### config.mk
export PLATFORM = asap7
export DESIGN_NAME = out_sig_collector_flat
export DESIGN_NICKNAME = d
export VERILOG_FILES = /design/src/rtl/outsig_pkg.sv /design/src/rtl/out_sig_collector_if.sv /design/src/rtl/outsig_misr.sv /design/src/rtl/out_sig_collector.sv /design/src/flat_wrapper.sv
export SDC_FILE = /design/constraint.sdc
export NUM_CORES = 1
export LEC_CHECK = 0
export ABC_CLOCK_PERIOD_IN_PS = 205
export BUFFER_PORTS_ARGS = -buffer_cell BUFx2_ASAP7_75t_R
export CELL_PAD_IN_SITES_DETAIL_PLACEMENT = 1
export CELL_PAD_IN_SITES_GLOBAL_PLACEMENT = 1
export CORE_AREA = 1 1 17.7 17.9
export CORNER = BC
export DETAILED_ROUTE_END_ITERATION = 16
export DIE_AREA = 0 0 18.7 18.9
export GPL_ROUTABILITY_DRIVEN = 0
export GPL_TIMING_DRIVEN = 0
export PLACE_DENSITY = 0.81
export SKIP_LAST_GASP = 1
export SYNTH_ARGS = -nofsm -noshare
export SYNTH_HDL_FRONTEND = slang
export SYNTH_HIERARCHICAL = 1
export SYNTH_MINIMUM_KEEP_SIZE = 0
export SYNTH_SLANG_ARGS = --single-unit
### constraint.sdc
# times in ps, capacitances in fF
create_clock -name clk -period 205 [get_ports clk]
set_input_delay 10.25 -clock clk [delete_from_list [all_inputs] [get_ports clk]]
set_output_delay 10.25 -clock clk [all_outputs]
set_load 1 [all_outputs]
### src/rtl/outsig_pkg.sv
// Shared types, MISR constants and the output-bus fold helper for out_sig_collector.
package outsig_pkg;

  typedef enum logic [1:0] {
    ST_IDLE  = 2'd0,
    ST_RUN   = 2'd1,
    ST_DRAIN = 2'd2
  } state_e;

  localparam logic [31:0] MISR_POLY = 32'h04C11DB7;
  localparam logic [31:0] MISR_SEED = 32'hFFFFFFFF;

  // Widest observed bus the fold helper accepts; narrower buses are zero-padded.
  localparam int FOLD_MAX_W = 1024;

  function automatic logic [31:0] fold_chunks(input logic [FOLD_MAX_W-1:0] data);
    logic [31:0] acc;
    acc = 32'h0;
    for (int i = 0; i < FOLD_MAX_W / 32; i++) begin
      acc = acc ^ data[i*32 +: 32];
    end
    return acc;
  endfunction

endpackage

### src/rtl/out_sig_collector_if.sv
// Result stream of out_sig_collector: valid/ready handshake carrying 32-bit words.
interface out_sig_collector_if;
  logic        sig_valid;
  logic        sig_ready;
  logic [31:0] sig_data;
  logic        sig_last;

  modport master (output sig_valid, output sig_data, output sig_last, input sig_ready);
  modport slave  (input sig_valid, input sig_data, input sig_last, output sig_ready);
endinterface

### src/rtl/outsig_misr.sv
// 32-bit CRC-style MISR: seeded on clear, folds din into the signature when en is high.
module outsig_misr
  import outsig_pkg::*;
(
  input  logic        clk,
  input  logic        rst_n,
  input  logic        clear,
  input  logic        en,
  input  logic [31:0] din,
  output logic [31:0] sig
);

  logic [31:0] sig_q;
  logic [31:0] sig_d;

  always_comb begin
    sig_d = sig_q;
    if (clear) begin
      sig_d = MISR_SEED;
    end else if (en) begin
      sig_d = {sig_q[30:0], 1'b0} ^ (sig_q[31] ? MISR_POLY : 32'h0) ^ din;
    end else begin
      sig_d = sig_q;
    end
  end

  always_ff @(posedge clk or negedge rst_n) begin
    if (!rst_n) begin
      sig_q <= MISR_SEED;
    end else begin
      sig_q <= sig_d;
    end
  end

  assign sig = sig_q;

endmodule

### src/rtl/out_sig_collector.sv
// Compresses a DUT output bus into a MISR signature over a run, then streams the result words.
// Optional OUTSIG_CHANGE_CNT_EN adds a change counter emitted as a third word.
module out_sig_collector
  import outsig_pkg::*;
#(
  parameter int OUT_W = 159,
  parameter int CNT_W = 16
) (
  input  logic                clk,
  input  logic                rst_n,
  input  logic                start,
  input  logic [CNT_W-1:0]    cycles,
  input  logic [OUT_W-1:0]    out_flat,
  out_sig_collector_if.master strm,
  output logic                busy,
  output logic                done
);

`ifdef OUTSIG_CHANGE_CNT_EN
  localparam logic [1:0] LAST_IDX = 2'd2;
`else
  localparam logic [1:0] LAST_IDX = 2'd1;
`endif
  localparam logic [CNT_W-1:0] CNT_ONE = {{(CNT_W-1){1'b0}}, 1'b1};

  state_e              state_q, state_d;
  logic [CNT_W-1:0]    cycles_q, cycles_d;
  logic [CNT_W-1:0]    sample_cnt_q, sample_cnt_d;
  logic [1:0]          word_idx_q, word_idx_d;
  logic                sig_valid_q, sig_valid_d;
  logic [31:0]         sig_data_q, sig_data_d;
  logic                sig_last_q, sig_last_d;
  logic                busy_q, busy_d;
  logic                done_q, done_d;
`ifdef OUTSIG_CHANGE_CNT_EN
  logic [OUT_W-1:0]    prev_q, prev_d;
  logic [CNT_W-1:0]    chg_cnt_q, chg_cnt_d;
`endif

  logic                   start_s, run_last_s, accept_s;
  logic                   misr_clear_s, misr_en_s;
  logic [FOLD_MAX_W-1:0]  flat_ext_s;
  logic [31:0]            fold_s, misr_sig_s, sel_word_s;
  logic [1:0]             sel_idx_s;

  assign start_s    = (state_q == ST_IDLE) && start;
  assign run_last_s = (state_q == ST_RUN) && (sample_cnt_q == (cycles_q - CNT_ONE));
  assign accept_s   = sig_valid_q && strm.sig_ready;

  always_comb begin
    flat_ext_s = '0;
    flat_ext_s[OUT_W-1:0] = out_flat;
    fold_s = fold_chunks(flat_ext_s);
  end

  outsig_misr u_misr (
    .clk   (clk),
    .rst_n (rst_n),
    .clear (misr_clear_s),
    .en    (misr_en_s),
    .din   (fold_s),
    .sig   (misr_sig_s)
  );

  always_ff @(posedge clk or negedge rst_n) begin
    if (!rst_n) begin
      state_q <= ST_IDLE;
    end else begin
      state_q <= state_d;
    end
  end

  always_comb begin
    state_d = state_q;
    case (state_q)
      ST_IDLE: begin
        if (start_s) begin
          state_d = (cycles == '0) ? ST_DRAIN : ST_RUN;
        end else begin
          state_d = ST_IDLE;
        end
      end
      ST_RUN:   state_d = run_last_s ? ST_DRAIN : ST_RUN;
      ST_DRAIN: state_d = (accept_s && sig_last_q) ? ST_IDLE : ST_DRAIN;
      default:  state_d = ST_IDLE;
    endcase
  end

  // First DRAIN cycle loads the current word; afterwards each accept advances to the next.
  always_comb begin
    sel_idx_s = sig_valid_q ? (word_idx_q + 2'd1) : word_idx_q;
    case (sel_idx_s)
      2'd0:    sel_word_s = misr_sig_s;
      2'd1:    sel_word_s = 32'(sample_cnt_q);
`ifdef OUTSIG_CHANGE_CNT_EN
      2'd2:    sel_word_s = 32'(chg_cnt_q);
`endif
      default: sel_word_s = 32'h0;
    endcase
  end

  always_comb begin
    cycles_d     = cycles_q;
    sample_cnt_d = sample_cnt_q;
    word_idx_d   = word_idx_q;
    sig_valid_d  = sig_valid_q;
    sig_data_d   = sig_data_q;
    sig_last_d   = sig_last_q;
    done_d       = 1'b0;
    busy_d       = (state_d != ST_IDLE);
    misr_clear_s = 1'b0;
    misr_en_s    = 1'b0;
`ifdef OUTSIG_CHANGE_CNT_EN
    prev_d       = prev_q;
    chg_cnt_d    = chg_cnt_q;
`endif
    if (start_s) begin
      cycles_d     = cycles;
      sample_cnt_d = '0;
      word_idx_d   = 2'd0;
      misr_clear_s = 1'b1;
`ifdef OUTSIG_CHANGE_CNT_EN
      prev_d       = '0;
      chg_cnt_d    = '0;
`endif
    end else if (state_q == ST_RUN) begin
      misr_en_s    = 1'b1;
      sample_cnt_d = sample_cnt_q + CNT_ONE;
`ifdef OUTSIG_CHANGE_CNT_EN
      prev_d       = out_flat;
      chg_cnt_d    = (out_flat != prev_q) ? (chg_cnt_q + CNT_ONE) : chg_cnt_q;
`endif
    end else if (state_q == ST_DRAIN) begin
      if (!sig_valid_q) begin
        sig_valid_d = 1'b1;
        sig_data_d  = sel_word_s;
        sig_last_d  = (sel_idx_s == LAST_IDX);
      end else if (accept_s && sig_last_q) begin
        sig_valid_d = 1'b0;
        sig_data_d  = 32'h0;
        sig_last_d  = 1'b0;
        done_d      = 1'b1;
      end else if (accept_s) begin
        word_idx_d  = sel_idx_s;
        sig_data_d  = sel_word_s;
        sig_last_d  = (sel_idx_s == LAST_IDX);
      end else begin
        sig_valid_d = sig_valid_q;
      end
    end else begin
      busy_d = (state_d != ST_IDLE);
    end
  end

  always_ff @(posedge clk or negedge rst_n) begin
    if (!rst_n) begin
      cycles_q     <= '0;
      sample_cnt_q <= '0;
      word_idx_q   <= 2'd0;
      sig_valid_q  <= 1'b0;
      sig_data_q   <= 32'h0;
      sig_last_q   <= 1'b0;
      busy_q       <= 1'b0;
      done_q       <= 1'b0;
`ifdef OUTSIG_CHANGE_CNT_EN
      prev_q       <= '0;
      chg_cnt_q    <= '0;
`endif
    end else begin
      cycles_q     <= cycles_d;
      sample_cnt_q <= sample_cnt_d;
      word_idx_q   <= word_idx_d;
      sig_valid_q  <= sig_valid_d;
      sig_data_q   <= sig_data_d;
      sig_last_q   <= sig_last_d;
      busy_q       <= busy_d;
      done_q       <= done_d;
`ifdef OUTSIG_CHANGE_CNT_EN
      prev_q       <= prev_d;
      chg_cnt_q    <= chg_cnt_d;
`endif
    end
  end

  assign strm.sig_valid = sig_valid_q;
  assign strm.sig_data  = sig_data_q;
  assign strm.sig_last  = sig_last_q;
  assign busy           = busy_q;
  assign done           = done_q;

endmodule
### src/flat_wrapper.sv
// flat-port wrapper written by rule: the top's interface ports become plain ports
module out_sig_collector_flat import outsig_pkg::*;
#(
  parameter int OUT_W = 159,
  parameter int CNT_W = 16
)
  (clk, rst_n, start, cycles, out_flat, busy, done, strm_sig_valid, strm_sig_data, strm_sig_last, strm_sig_ready);
  out_sig_collector_if strm_i ();
  input  logic clk;
  input  logic rst_n;
  input  logic start;
  input  logic [CNT_W-1:0] cycles;
  input  logic [OUT_W-1:0] out_flat;
  output logic busy;
  output logic done;
  output wire logic [$bits(strm_i.sig_valid)-1:0] strm_sig_valid;
  output wire logic [$bits(strm_i.sig_data)-1:0] strm_sig_data;
  output wire logic [$bits(strm_i.sig_last)-1:0] strm_sig_last;
  input wire logic [$bits(strm_i.sig_ready)-1:0] strm_sig_ready;
  assign strm_sig_valid = strm_i.sig_valid;
  assign strm_sig_data = strm_i.sig_data;
  assign strm_sig_last = strm_i.sig_last;
  assign strm_i.sig_ready = strm_sig_ready;
  out_sig_collector #(.OUT_W(OUT_W), .CNT_W(CNT_W)) u_core (.clk(clk), .rst_n(rst_n), .start(start), .cycles(cycles), .out_flat(out_flat), .strm(strm_i), .busy(busy), .done(done));
endmodule
==> qor_table.md, run 1 <==
| Quantity | Reported |
| --- | --- |
| RSZ-0062 raised after global routing | true |
| Detail Placement HPWL | 2.05 mm |
| Number of hold violations in the final report | 0 |
| Clock slew seen by the registers of the worst setup and hold paths | 25 ps |
| Critical setup path kind | register to register |
| P&R area growth vs syn | 31.9% |
| Floorplan die area | 353 µm² |
| Horiz. Die Dim | 18.7 µm |
| Final WL | 2.58 mm |
| Number of diodes added for antenna fixing | 0 |
| DR pass1 iterations | 5 |
| Violations in the final reports | negative setup slack |
| Filler cells | 1914 |
| Vertical die dimension | 18.9 µm |
| Endpoint of the worst register-to-register path | u_core/sample_cnt_q[15] |
| Count of nets left with antenna violations after detail routing | 0 |
| Total power per unit cell area | 26700 mW/mm² |
| Worst slew slack as a fraction of its limit | 0.766 |
| Worst EP arrival | 266 ps |
| Total congestion overflow after global routing | 0 |
| Initial drt markers | 216 |
| Category of the worst setup path capture point | register |
| TritonCTS clock tree | built |
| Hold Startpoint | out_flat[112] |
| Worst VDD drop | 11.6 mV |
| FF+latch area | 39.4 µm² |
| First element of the critical path | u_core/sample_cnt_q[7] |
| Minimum setup slack in the final design | -12.8 ps |
| Cell taking the most area after synthesis | DFFASRHQNx1 |
| Hold Path Class | primary input to register |
| #FFs+latches synth | 104 |
| Post-route core utilization | 0.505 |
| Final cycle utilization of the critical path | 1.06 |
| Cells after synthesis | 708 |
| Via count of the first global-routing pass | 8124 |
| Portion of the post-synthesis area used by sequential elements | 0.370 |
| Setup Total Neg Slack | -40.7 ps |
| Clock buffers created by TritonCTS | 9 |
| Global-route usage over all layers | 0.0898 |
| R2R cell count | 6 |
| Leakage power of the design | 0.0859 µW |
| Number of buffers on the longest clock path | 2 |
| M2 routed wirelength after detailed routing | 865 µm |
| Clock sink count | 104 |
| Mean number of vias per cell | 6.29 |
| M4 Routed Length | 283 µm |
| Startpoint of the most critical register-to-register path | u_core/sample_cnt_q[7] |
| Clk root buf | BUFx4 |
| Fraction of layout cells with a size suffix above 1 | 0.537 |
| Status | finished with violations |
| Shortest period the worst path allows | 218 ps |
| Core Footprint | 278 µm² |
| Maximum number of pins on one net before global-route repair | 50 |
| Post-Syn Area per Cell | 0.151 µm² |
| Number of distinct standard cells referenced by the synthesized netlist | 36 |
| Worst R2R Setup Slack | -13 ps |
| Crit start category | register |
| Critical path required time | 253 ps |
| Max-slew violation total from the final report | 0 |
| Count of input and output buffers | 214 |
| Count of max-cap constraint violations | 0 |
| Worst Path Max Fanout | 3 |
| Global-route wire length before repair | 4.05 mm |
| Via count | 7884 |
| Fraction of synthesized cell area taken by the top area cell type | 0.370 |
| Detailed-route wire length per cell | 2.06 µm |
| Upper clock frequency limit | 4590 MHz |
| Total number of placement rows | 62 |
| Worst-case clock skew | 4.31 ps |
| Clock latency of the later-clocked register in the worst-skew pair | 52 ps |
| Total number of yosys warnings | 34 |
| Area taken by multi-input logic gates | 59.5 µm² |
| Starting density of the core | 0.383 |
| DRC Markers | 0 |
| Netlist area before placement | 107 µm² |
| Transition time of the tightest slew-check pin | 74.8 ps |
| Setup Viol. Count Final | 4 |
| Largest cells by area after synthesis | DFFASRHQNx1 (37%), XNOR2x2 (27%), AO21x1 (5.2%) |
| Number of nets at the end of the flow | 1303 |
| M3 WL | 1.32 mm |
| Last element of the critical path | u_core/sample_cnt_q[15] |
| CTS HTree Levels | 3 |
| IO Pins | 215 |
## metrics by stage
stage	setup slack, ps	hold slack, ps	cell area, µm²	cells	power, µW
5_1_grt	-17.8	1.10	141	1253	3880
4_1_cts	-20.9	1.48	140	1250	3770
6_report	-12.8	2.31	141	1253	3760
3_3_place_gp	-30.0	26.2	131	1148	3150
2_1_floorplan	-15.4	-15.5	111	810	2910
3_5_place_dp	-30.2	13.5	131	1150	3190
## synthesized netlist by cell type, drive strengths merged
master	instances
AO21	64
NOR2	41
AO222	16
AOI21	4
AO221	1
OR3	12
AO22	16
AND3	17
AND2	11
OA21	7
OA22	1
INV	103
NAND3	1
OAI22	2
AO32	4
OA33	1
OR4	7
OA211	5
OAI21	17
XNOR2	190
XOR2	6
BUF	30
OR2	22
AND5	2
OR5	6
AND4	9
TIEHI	2
DFFASRHQN	104
NAND2	7
## sequential cells by signal, indices dropped and copies added (netlist names)
signal,count
u_core/busy,1
u_core/cycles_q,16
u_core/done,1
u_core/sample_cnt_q,16
u_core/state_q,2
u_core/strm.sig_data,32
u_core/strm.sig_last,1
u_core/strm.sig_valid,1
u_core/u_misr/sig,32
u_core/word_idx_q,2
## metal layers
layer  track usage  share of wire
M5          0.0268          0.045
M7               0              0
M3           0.192           0.51
M2           0.175           0.34
M6               0              0
M4          0.0431           0.11
## worst min-delay path by stage
stage                     slack, ps  depth (start not counted)                     to
after floorplan                 -16                          0   u_core/u_misr/sig[0]
after detailed placement         13                          1     u_core/cycles_q[4]
after global placement           26                          2     u_core/cycles_q[4]
after CTS                         1                          5      u_core/state_q[1]
final                             2                          5  u_core/u_misr/sig[16]
after global routing              1                          5  u_core/u_misr/sig[16]
## area by class of cell
type                    instances  area share
multi-input cells             469       0.423
flip-flops and latches        104       0.280
repair buffers                306       0.167
inverters                     103      0.0325
tie cells                     104      0.0323
well taps                     124      0.0257
plain buffers                  27      0.0238
clock buffers                  10     0.00777
clock inverters                 6     0.00726
## kinds of logic (layout without fill, tap and decap cells)
group           Yosys count  count (layout)  synth area share
xor+xnor                196             196             0.296
compound gates          138             138             0.145
simple gates            135             135             0.116
buf+inv                 133             452            0.0726
flops                   104             104             0.370
other cells               2             104          0.000820
## where the power goes
part	internal, µW	total, µW	switching [µW]
Combinational	1390	2110	725
Sequential	959	1210	248
Clock	152	443	291
## critical path, cell delays in order, from the launching register on
cell         delay, ps
DFFASRHQNx1         48
OR5x1               39
OR4x1               28
OR5x1               34
OR2x2               23
OA211x2             23
AO21x2              18
## cells in the final DEF, fill, tap and decap left out, types with 11 or more instances in the layout
cell	instances
BUFx2	275
XNOR2x2	179
DFFASRHQNx1	104
TIEHIx1	104
INVx1	98
AO21x1	63
BUFx3	41
NOR2x1	41
OR2x2	22
AND3x1	17
OAI21x1	17
AO222x2	16
AO22x1	16
OR3x1	11
XNOR2x1	11
## timing repair
| action | in CTS | in global routing |
|---|---|---|
| hold buffers | 52 | 0 |
| hold endpoints to repair | 76 | 0 |
| pin swaps | 8 | 9 |
| gates resized for setup | 8 | 7 |
| setup buffers | 32 | 7 |
| endpoints found under the setup margin | 68 | 47 |
No activity file was read; power rests on OpenSTA's default activity.
==> run 2: changes to the inputs <==
CAP_MARGIN = 20   (was unset)
GPL_ROUTABILITY_DRIVEN = 1   (was 0)
SKIP_CTS_REPAIR_TIMING = 1   (was unset)
==> run 2 against run 1 <==
Compared with the run above: non-clock buffer count up 11; register-to-register slack worse by 19 ps; largest power group unchanged; core utilization up 0.40 points; global-route usage down 0.54 points; clock power about the same; combinational power about the same; worst setup slack worse by 19 ps; via count up 0.94%; critical path depth unchanged; the flow still finishes with violations (negative setup slack).
==> qor_table.md, run 2 (same netlist as run 1, synthesis figures left out) <==
| Quantity | Reported |
| --- | --- |
| Status | finished with violations |
| Violations in the final reports | negative setup slack |
| Critical path's largest stage delay | 58 ps |
| Floorplan die area | 353 µm² |
| DRC Markers | 0 |
| Number of diodes added for antenna fixing | 0 |
| Count of max-cap constraint violations | 0 |
| Vertical die dimension | 18.9 µm |
| CTS HTree Levels | 3 |
| Detailed-route wire length per cell | 2.03 µm |
| Final WL | 2.57 mm |
| Worst Path Max Fanout | 6 |
| Clock buffers created by TritonCTS | 9 |
| TritonCTS clock tree | built |
| Placer congestion estimate | 0.549 |
| Detail Placement HPWL | 2.05 mm |
| Via count of the first global-routing pass | 7604 |
| Crit start category | register |
| Category of the worst setup path capture point | register |
| Hold Path Class | primary input to register |
| Most common cell after layout, fill and taps aside | BUFx2 |
| Most frequent CP cell | OR5x1 |
| Critical path required time | 253 ps |
| Number of nets at the end of the flow | 1314 |
| Global-route usage over all layers | 0.0843 |
| Worst slew slack as a fraction of its limit | 0.741 |
| Count of input and output buffers | 214 |
| Fraction of layout cells with a size suffix above 1 | 0.542 |
| Final cycle utilization of the critical path | 1.15 |
| Minimum setup slack in the final design | -31.5 ps |
| Via count | 7958 |
| Setup Viol. Count Final | 6 |
| Initial drt markers | 170 |
| DR pass1 iterations | 3 |
| Maximum number of pins on one net before global-route repair | 50 |
| Global-route wire length before repair | 3.80 mm |
| Mean number of vias per cell | 6.30 |
| Startpoint of the most critical register-to-register path | u_core/sample_cnt_q[5] |
| Worst EP arrival | 284 ps |
| Crit path cell chain | OR5x1 -> OR4x1 -> OR5x1 -> OR2x2 -> OA211x2 -> AO21x2 |
| Leakage power of the design | 0.0874 µW |
| Worst-case clock skew | 4.30 ps |
| Horiz. Die Dim | 18.7 µm |
| Shortest period the worst path allows | 236 ps |
| Slowest stage cell, crit path | DFFASRHQNx1 |
| Upper clock frequency limit | 4230 MHz |
| RSZ-0062 raised after global routing | true |
| Total congestion overflow after global routing | 0 |
| Number of hold violations in the final report | 0 |
| Clock slew seen by the registers of the worst setup and hold paths | 25 ps |
| Total power per unit cell area | 26600 mW/mm² |
| Total number of placement rows | 62 |
| Worst R2R Setup Slack | -31 ps |
| Placed standard-cell area | 131 µm² |
| Core Footprint | 278 µm² |
| Endpoint of the worst register-to-register path | u_core/sample_cnt_q[15] |
| Most frequent cells in the layout | BUFx2 (275), XNOR2x2 (179), DFFASRHQNx1 (104), TIEHIx1 (104), INVx1 (98) |
| Clock sink count | 104 |
| Max-slew violation total from the final report | 0 |
| Starting density of the core | 0.383 |
| P&R area growth vs syn | 32.9% |
| Transition time of the tightest slew-check pin | 83.0 ps |
| Hold worst-path end | u_core/u_misr/sig[16] |
| IO Pins | 215 |
| Worst Hold Depth | 5 |
| Setup Total Neg Slack | -98.8 ps |
| R2R cell count | 6 |
| Hold Startpoint | out_flat[112] |
| Number of buffers on the longest clock path | 2 |
| Critical setup path kind | register to register |
| Final design instance area without fill | 142 µm² |
| Clk root buf | BUFx4 |
| Clock latency of the later-clocked register in the worst-skew pair | 52 ps |
| Worst VDD drop | 9.97 mV |
| Count of nets left with antenna violations after detail routing | 0 |
| Filler cells | 1931 |
-- run 2: per-stage QoR --
| step | setup WS [ps] | total power, µW | utilization | std cells | hold slack (ps) |
|---|---|---|---|---|---|
| global route | -35.3 | 3890 | 0.509 | 1264 | 1.12 |
| global placement | -30.0 | 3150 | 0.469 | 1148 | 26.2 |
| detailed placement | -30.2 | 3190 | 0.472 | 1150 | 13.5 |
| finish | -31.5 | 3780 | 0.509 | 1264 | 2.31 |
| floorplan | -15.4 | 2910 | - | 810 | -15.5 |
| CTS | -34.6 | 3620 | 0.479 | 1166 | -42.8 |
-- run 2: worst max-delay path by stage --
stage,start,endpoint,slack [ps],cells after the start
floorplan,u_core/sample_cnt_q[3],u_core/sample_cnt_q[15],-15,7
global placement,u_core/sample_cnt_q[5],u_core/sample_cnt_q[15],-30,6
detailed placement,u_core/sample_cnt_q[5],u_core/sample_cnt_q[15],-30,6
CTS,u_core/sample_cnt_q[5],u_core/sample_cnt_q[15],-35,6
global route,u_core/sample_cnt_q[5],u_core/sample_cnt_q[15],-35,6
finish,u_core/sample_cnt_q[5],u_core/sample_cnt_q[15],-31,6
-- run 2: report_power, final --
part           internal [µW]  total (µW)  switching (µW)
logic                   1400        2110             714
clock network            152         440             288
registers                959        1220             263
total                   2510        3780            1270
-- run 2: final cells by class --
| class | instances | area, µm² | area share |
|---|---|---|---|
| multi-input combinational | 469 | 59.7 | 0.421 |
| sequential | 104 | 39.4 | 0.278 |
| timing repair buffer | 314 | 24.1 | 0.170 |
| inverter | 103 | 4.59 | 0.0324 |
| tie | 104 | 4.55 | 0.0321 |
| buffer | 30 | 3.65 | 0.0257 |
| tap | 124 | 3.62 | 0.0255 |
| clock buffer | 10 | 1.09 | 0.00771 |
| clock inverter | 6 | 1.02 | 0.00720 |
-- run 2: routing by layer --
metal,track usage,routed length (µm),up-vias
M7,0,0,-
M6,0,0,0
M5,0.0268,106,2
M4,0.0430,282,129
M3,0.176,1330,482
M2,0.166,855,4313
M1,-,-,3032
-- run 2: critical path: cells and delay by family, from the launching register on --
kind,cells,cell delay (ps)
AOI/OAI and AO/OA,2,41
and+or+nand+nor,4,133
DFF,1,58
==> run 3: changes to the inputs <==
CORE_AREA = 1 1 17.5 17.7   (was 1 1 17.7 17.9)
CTS_BUF_LIST = BUFx8_ASAP7_75t_R   (was unset)
DIE_AREA = 0 0 18.5 18.7   (was 0 0 18.7 18.9)
PLACE_DENSITY = 0.82   (was 0.81)
==> run 3 against run 2 <==
Compared with the run above: the flow still finishes with violations (negative setup slack); total power up 4.4%; non-clock buffer count down 4; final cell count down 0.47%; register-to-register slack better by 7 ps; combinational power up 3%.
==> qor_table.md, run 3 (same netlist as run 1, synthesis figures left out) <==
| Quantity | Reported |
| --- | --- |
| Status | finished with violations |
| Violations in the final reports | negative setup slack |
| M3 demand-to-capacity share in global routing | 0.185 |
| DRC Markers | 0 |
| Starting density of the core | 0.393 |
| Total congestion overflow after global routing | 0 |
| Worst EP arrival | 269 ps |
| Via count of the first global-routing pass | 7531 |
| Shortest period the worst path allows | 229 ps |
| Transition time of the tightest slew-check pin | 92.2 ps |
| Final WL | 2.71 mm |
| Horiz. Die Dim | 18.5 µm |
| M4 Routed Length | 319 µm |
| Filler cells | 1854 |
| Max-slew violation total from the final report | 0 |
| Routing usage on M4 | 0.0457 |
| Total Power | 3940 µW |
| Clock slew seen by the registers of the worst setup and hold paths | 17 ps |
| Mean number of vias per cell | 6.39 |
| Final cycle utilization of the critical path | 1.12 |
| Core Footprint | 271 µm² |
| M3 WL | 1.41 mm |
| Detailed-route wire length per cell | 2.16 µm |
| Placed standard-cell area | 131 µm² |
| Via count | 8035 |
| Most common cell after layout, fill and taps aside | BUFx2 |
| Detail Placement HPWL | 2.09 mm |
| Worst R2R Setup Slack | -24 ps |
| Final design instance area without fill | 143 µm² |
| RSZ-0062 raised after global routing | true |
| Global-route usage over all layers | 0.0873 |
| Count of max-cap constraint violations | 0 |
| Setup Viol. Count Final | 7 |
| M2 routed wirelength after detailed routing | 882 µm |
| Number of nets at the end of the flow | 1310 |
| Worst slew slack as a fraction of its limit | 0.712 |
| IO Pins | 215 |
| CTS HTree Levels | 3 |
| FF+latch area | 39.4 µm² |
| Worst hold slack | 2.94 ps |
| Total power per unit cell area | 27600 mW/mm² |
| Count of nets left with antenna violations after detail routing | 0 |
| Leakage power of the design | 0.0886 µW |
| Number of diodes added for antenna fixing | 0 |
| Global-route wire length before repair | 3.84 mm |
| Hold Path Class | primary input to register |
| Clock buffers created by TritonCTS | 9 |
| Number of hold violations in the final report | 0 |
| P&R area growth vs syn | 33.8% |
| Worst VDD drop | 15.3 mV |
| DP Worst Slack | -31.3 ps |
| Most frequent cells in the layout | BUFx2 (257), XNOR2x2 (179), DFFASRHQNx1 (104), TIEHIx1 (104), INVx1 (98) |
| Clock sink count | 104 |
| Critical path required time | 244 ps |
| Worst Path Max Fanout | 6 |
| TritonCTS clock tree | built |
| Maximum number of pins on one net before global-route repair | 42 |
| Fraction of layout cells with a size suffix above 1 | 0.542 |
| Category of the worst setup path capture point | register |
| DR pass1 iterations | 4 |
| Number of buffers on the longest clock path | 2 |
| Vertical die dimension | 18.7 µm |
| Placer congestion estimate | 0.570 |
| Minimum setup slack in the final design | -24.3 ps |
| Count of input and output buffers | 214 |
| M2 Use GR | 0.171 |
| Crit start category | register |
| Upper clock frequency limit | 4360 MHz |
| Floorplan die area | 346 µm² |
| Critical setup path kind | register to register |
| Initial drt markers | 125 |
| Area taken by multi-input logic gates | 60.0 µm² |
| Worst-case clock skew | 4.26 ps |
| Clk root buf | BUFx8 |
| Total number of placement rows | 61 |
| GR peak layer | M3 |
| Clock latency of the later-clocked register in the worst-skew pair | 46 ps |
| Setup Total Neg Slack | -109 ps |
## run 3: cell count changes in the layout (fill, tap and decap cells not counted), sizes merged
cell / change
BUF: -5
INV: +1
## run 3: path summary, 6_finish.rpt
kind | startpoint | end | cells past startpoint
setup / recovery | u_core/sample_cnt_q[5] | u_core/sample_cnt_q[15] | 6
hold reg to reg | u_core/strm.sig_data[20] | u_core/strm.sig_data[20] | 2
min in group asynchronous | rst_n | u_core/u_misr/sig[20] | 4
max in group asynchronous | rst_n | u_core/u_misr/sig[23] | 5
hold / removal | cycles[3] | u_core/cycles_q[3] | 4
setup reg to reg | u_core/sample_cnt_q[5] | u_core/sample_cnt_q[15] | 6
## run 3: layout make-up
cell class              instances  share of cell area
multi-input cells             469               0.421
flip-flops and latches        104               0.276
repair buffers                310               0.170
inverters                     103              0.0322
tie cells                     104              0.0319
plain buffers                  30              0.0255
well taps                     122              0.0249
clock buffers                   9              0.0110
clock inverters                 7             0.00787
## run 3: layer usage
| layer | vias up | part of all wire |
|---|---|---|
| M7 | - | 0 |
| M6 | 0 | 0 |
| M5 | 0 | 0.038 |
| M4 | 102 | 0.12 |
| M3 | 531 | 0.52 |
| M2 | 4378 | 0.33 |
| M1 | 3024 | - |
## run 3: worst max-delay path, cell delays in order (launching register included)
cell	delay, ps
DFFASRHQNx1	55
OR5x1	43
OR4x1	29
OR5x1	33
OR2x2	23
OA211x2	23
AO21x2	18
## run 3: through the flow
stage	cells	util
CTS	1164	0.494
floorplan	810	-
global placement	1146	0.481
finish	1258	0.526
detailed placement	1148	0.484
global route	1258	0.526
## run 3: report_power, final
part | internal [µW] | total, µW | leakage (µW) | switching, µW
Combinational | 1440 | 2180 | 0.0750 | 741
Clock | 228 | 535 | 0.00197 | 307
Sequential | 962 | 1220 | 0.0116 | 262
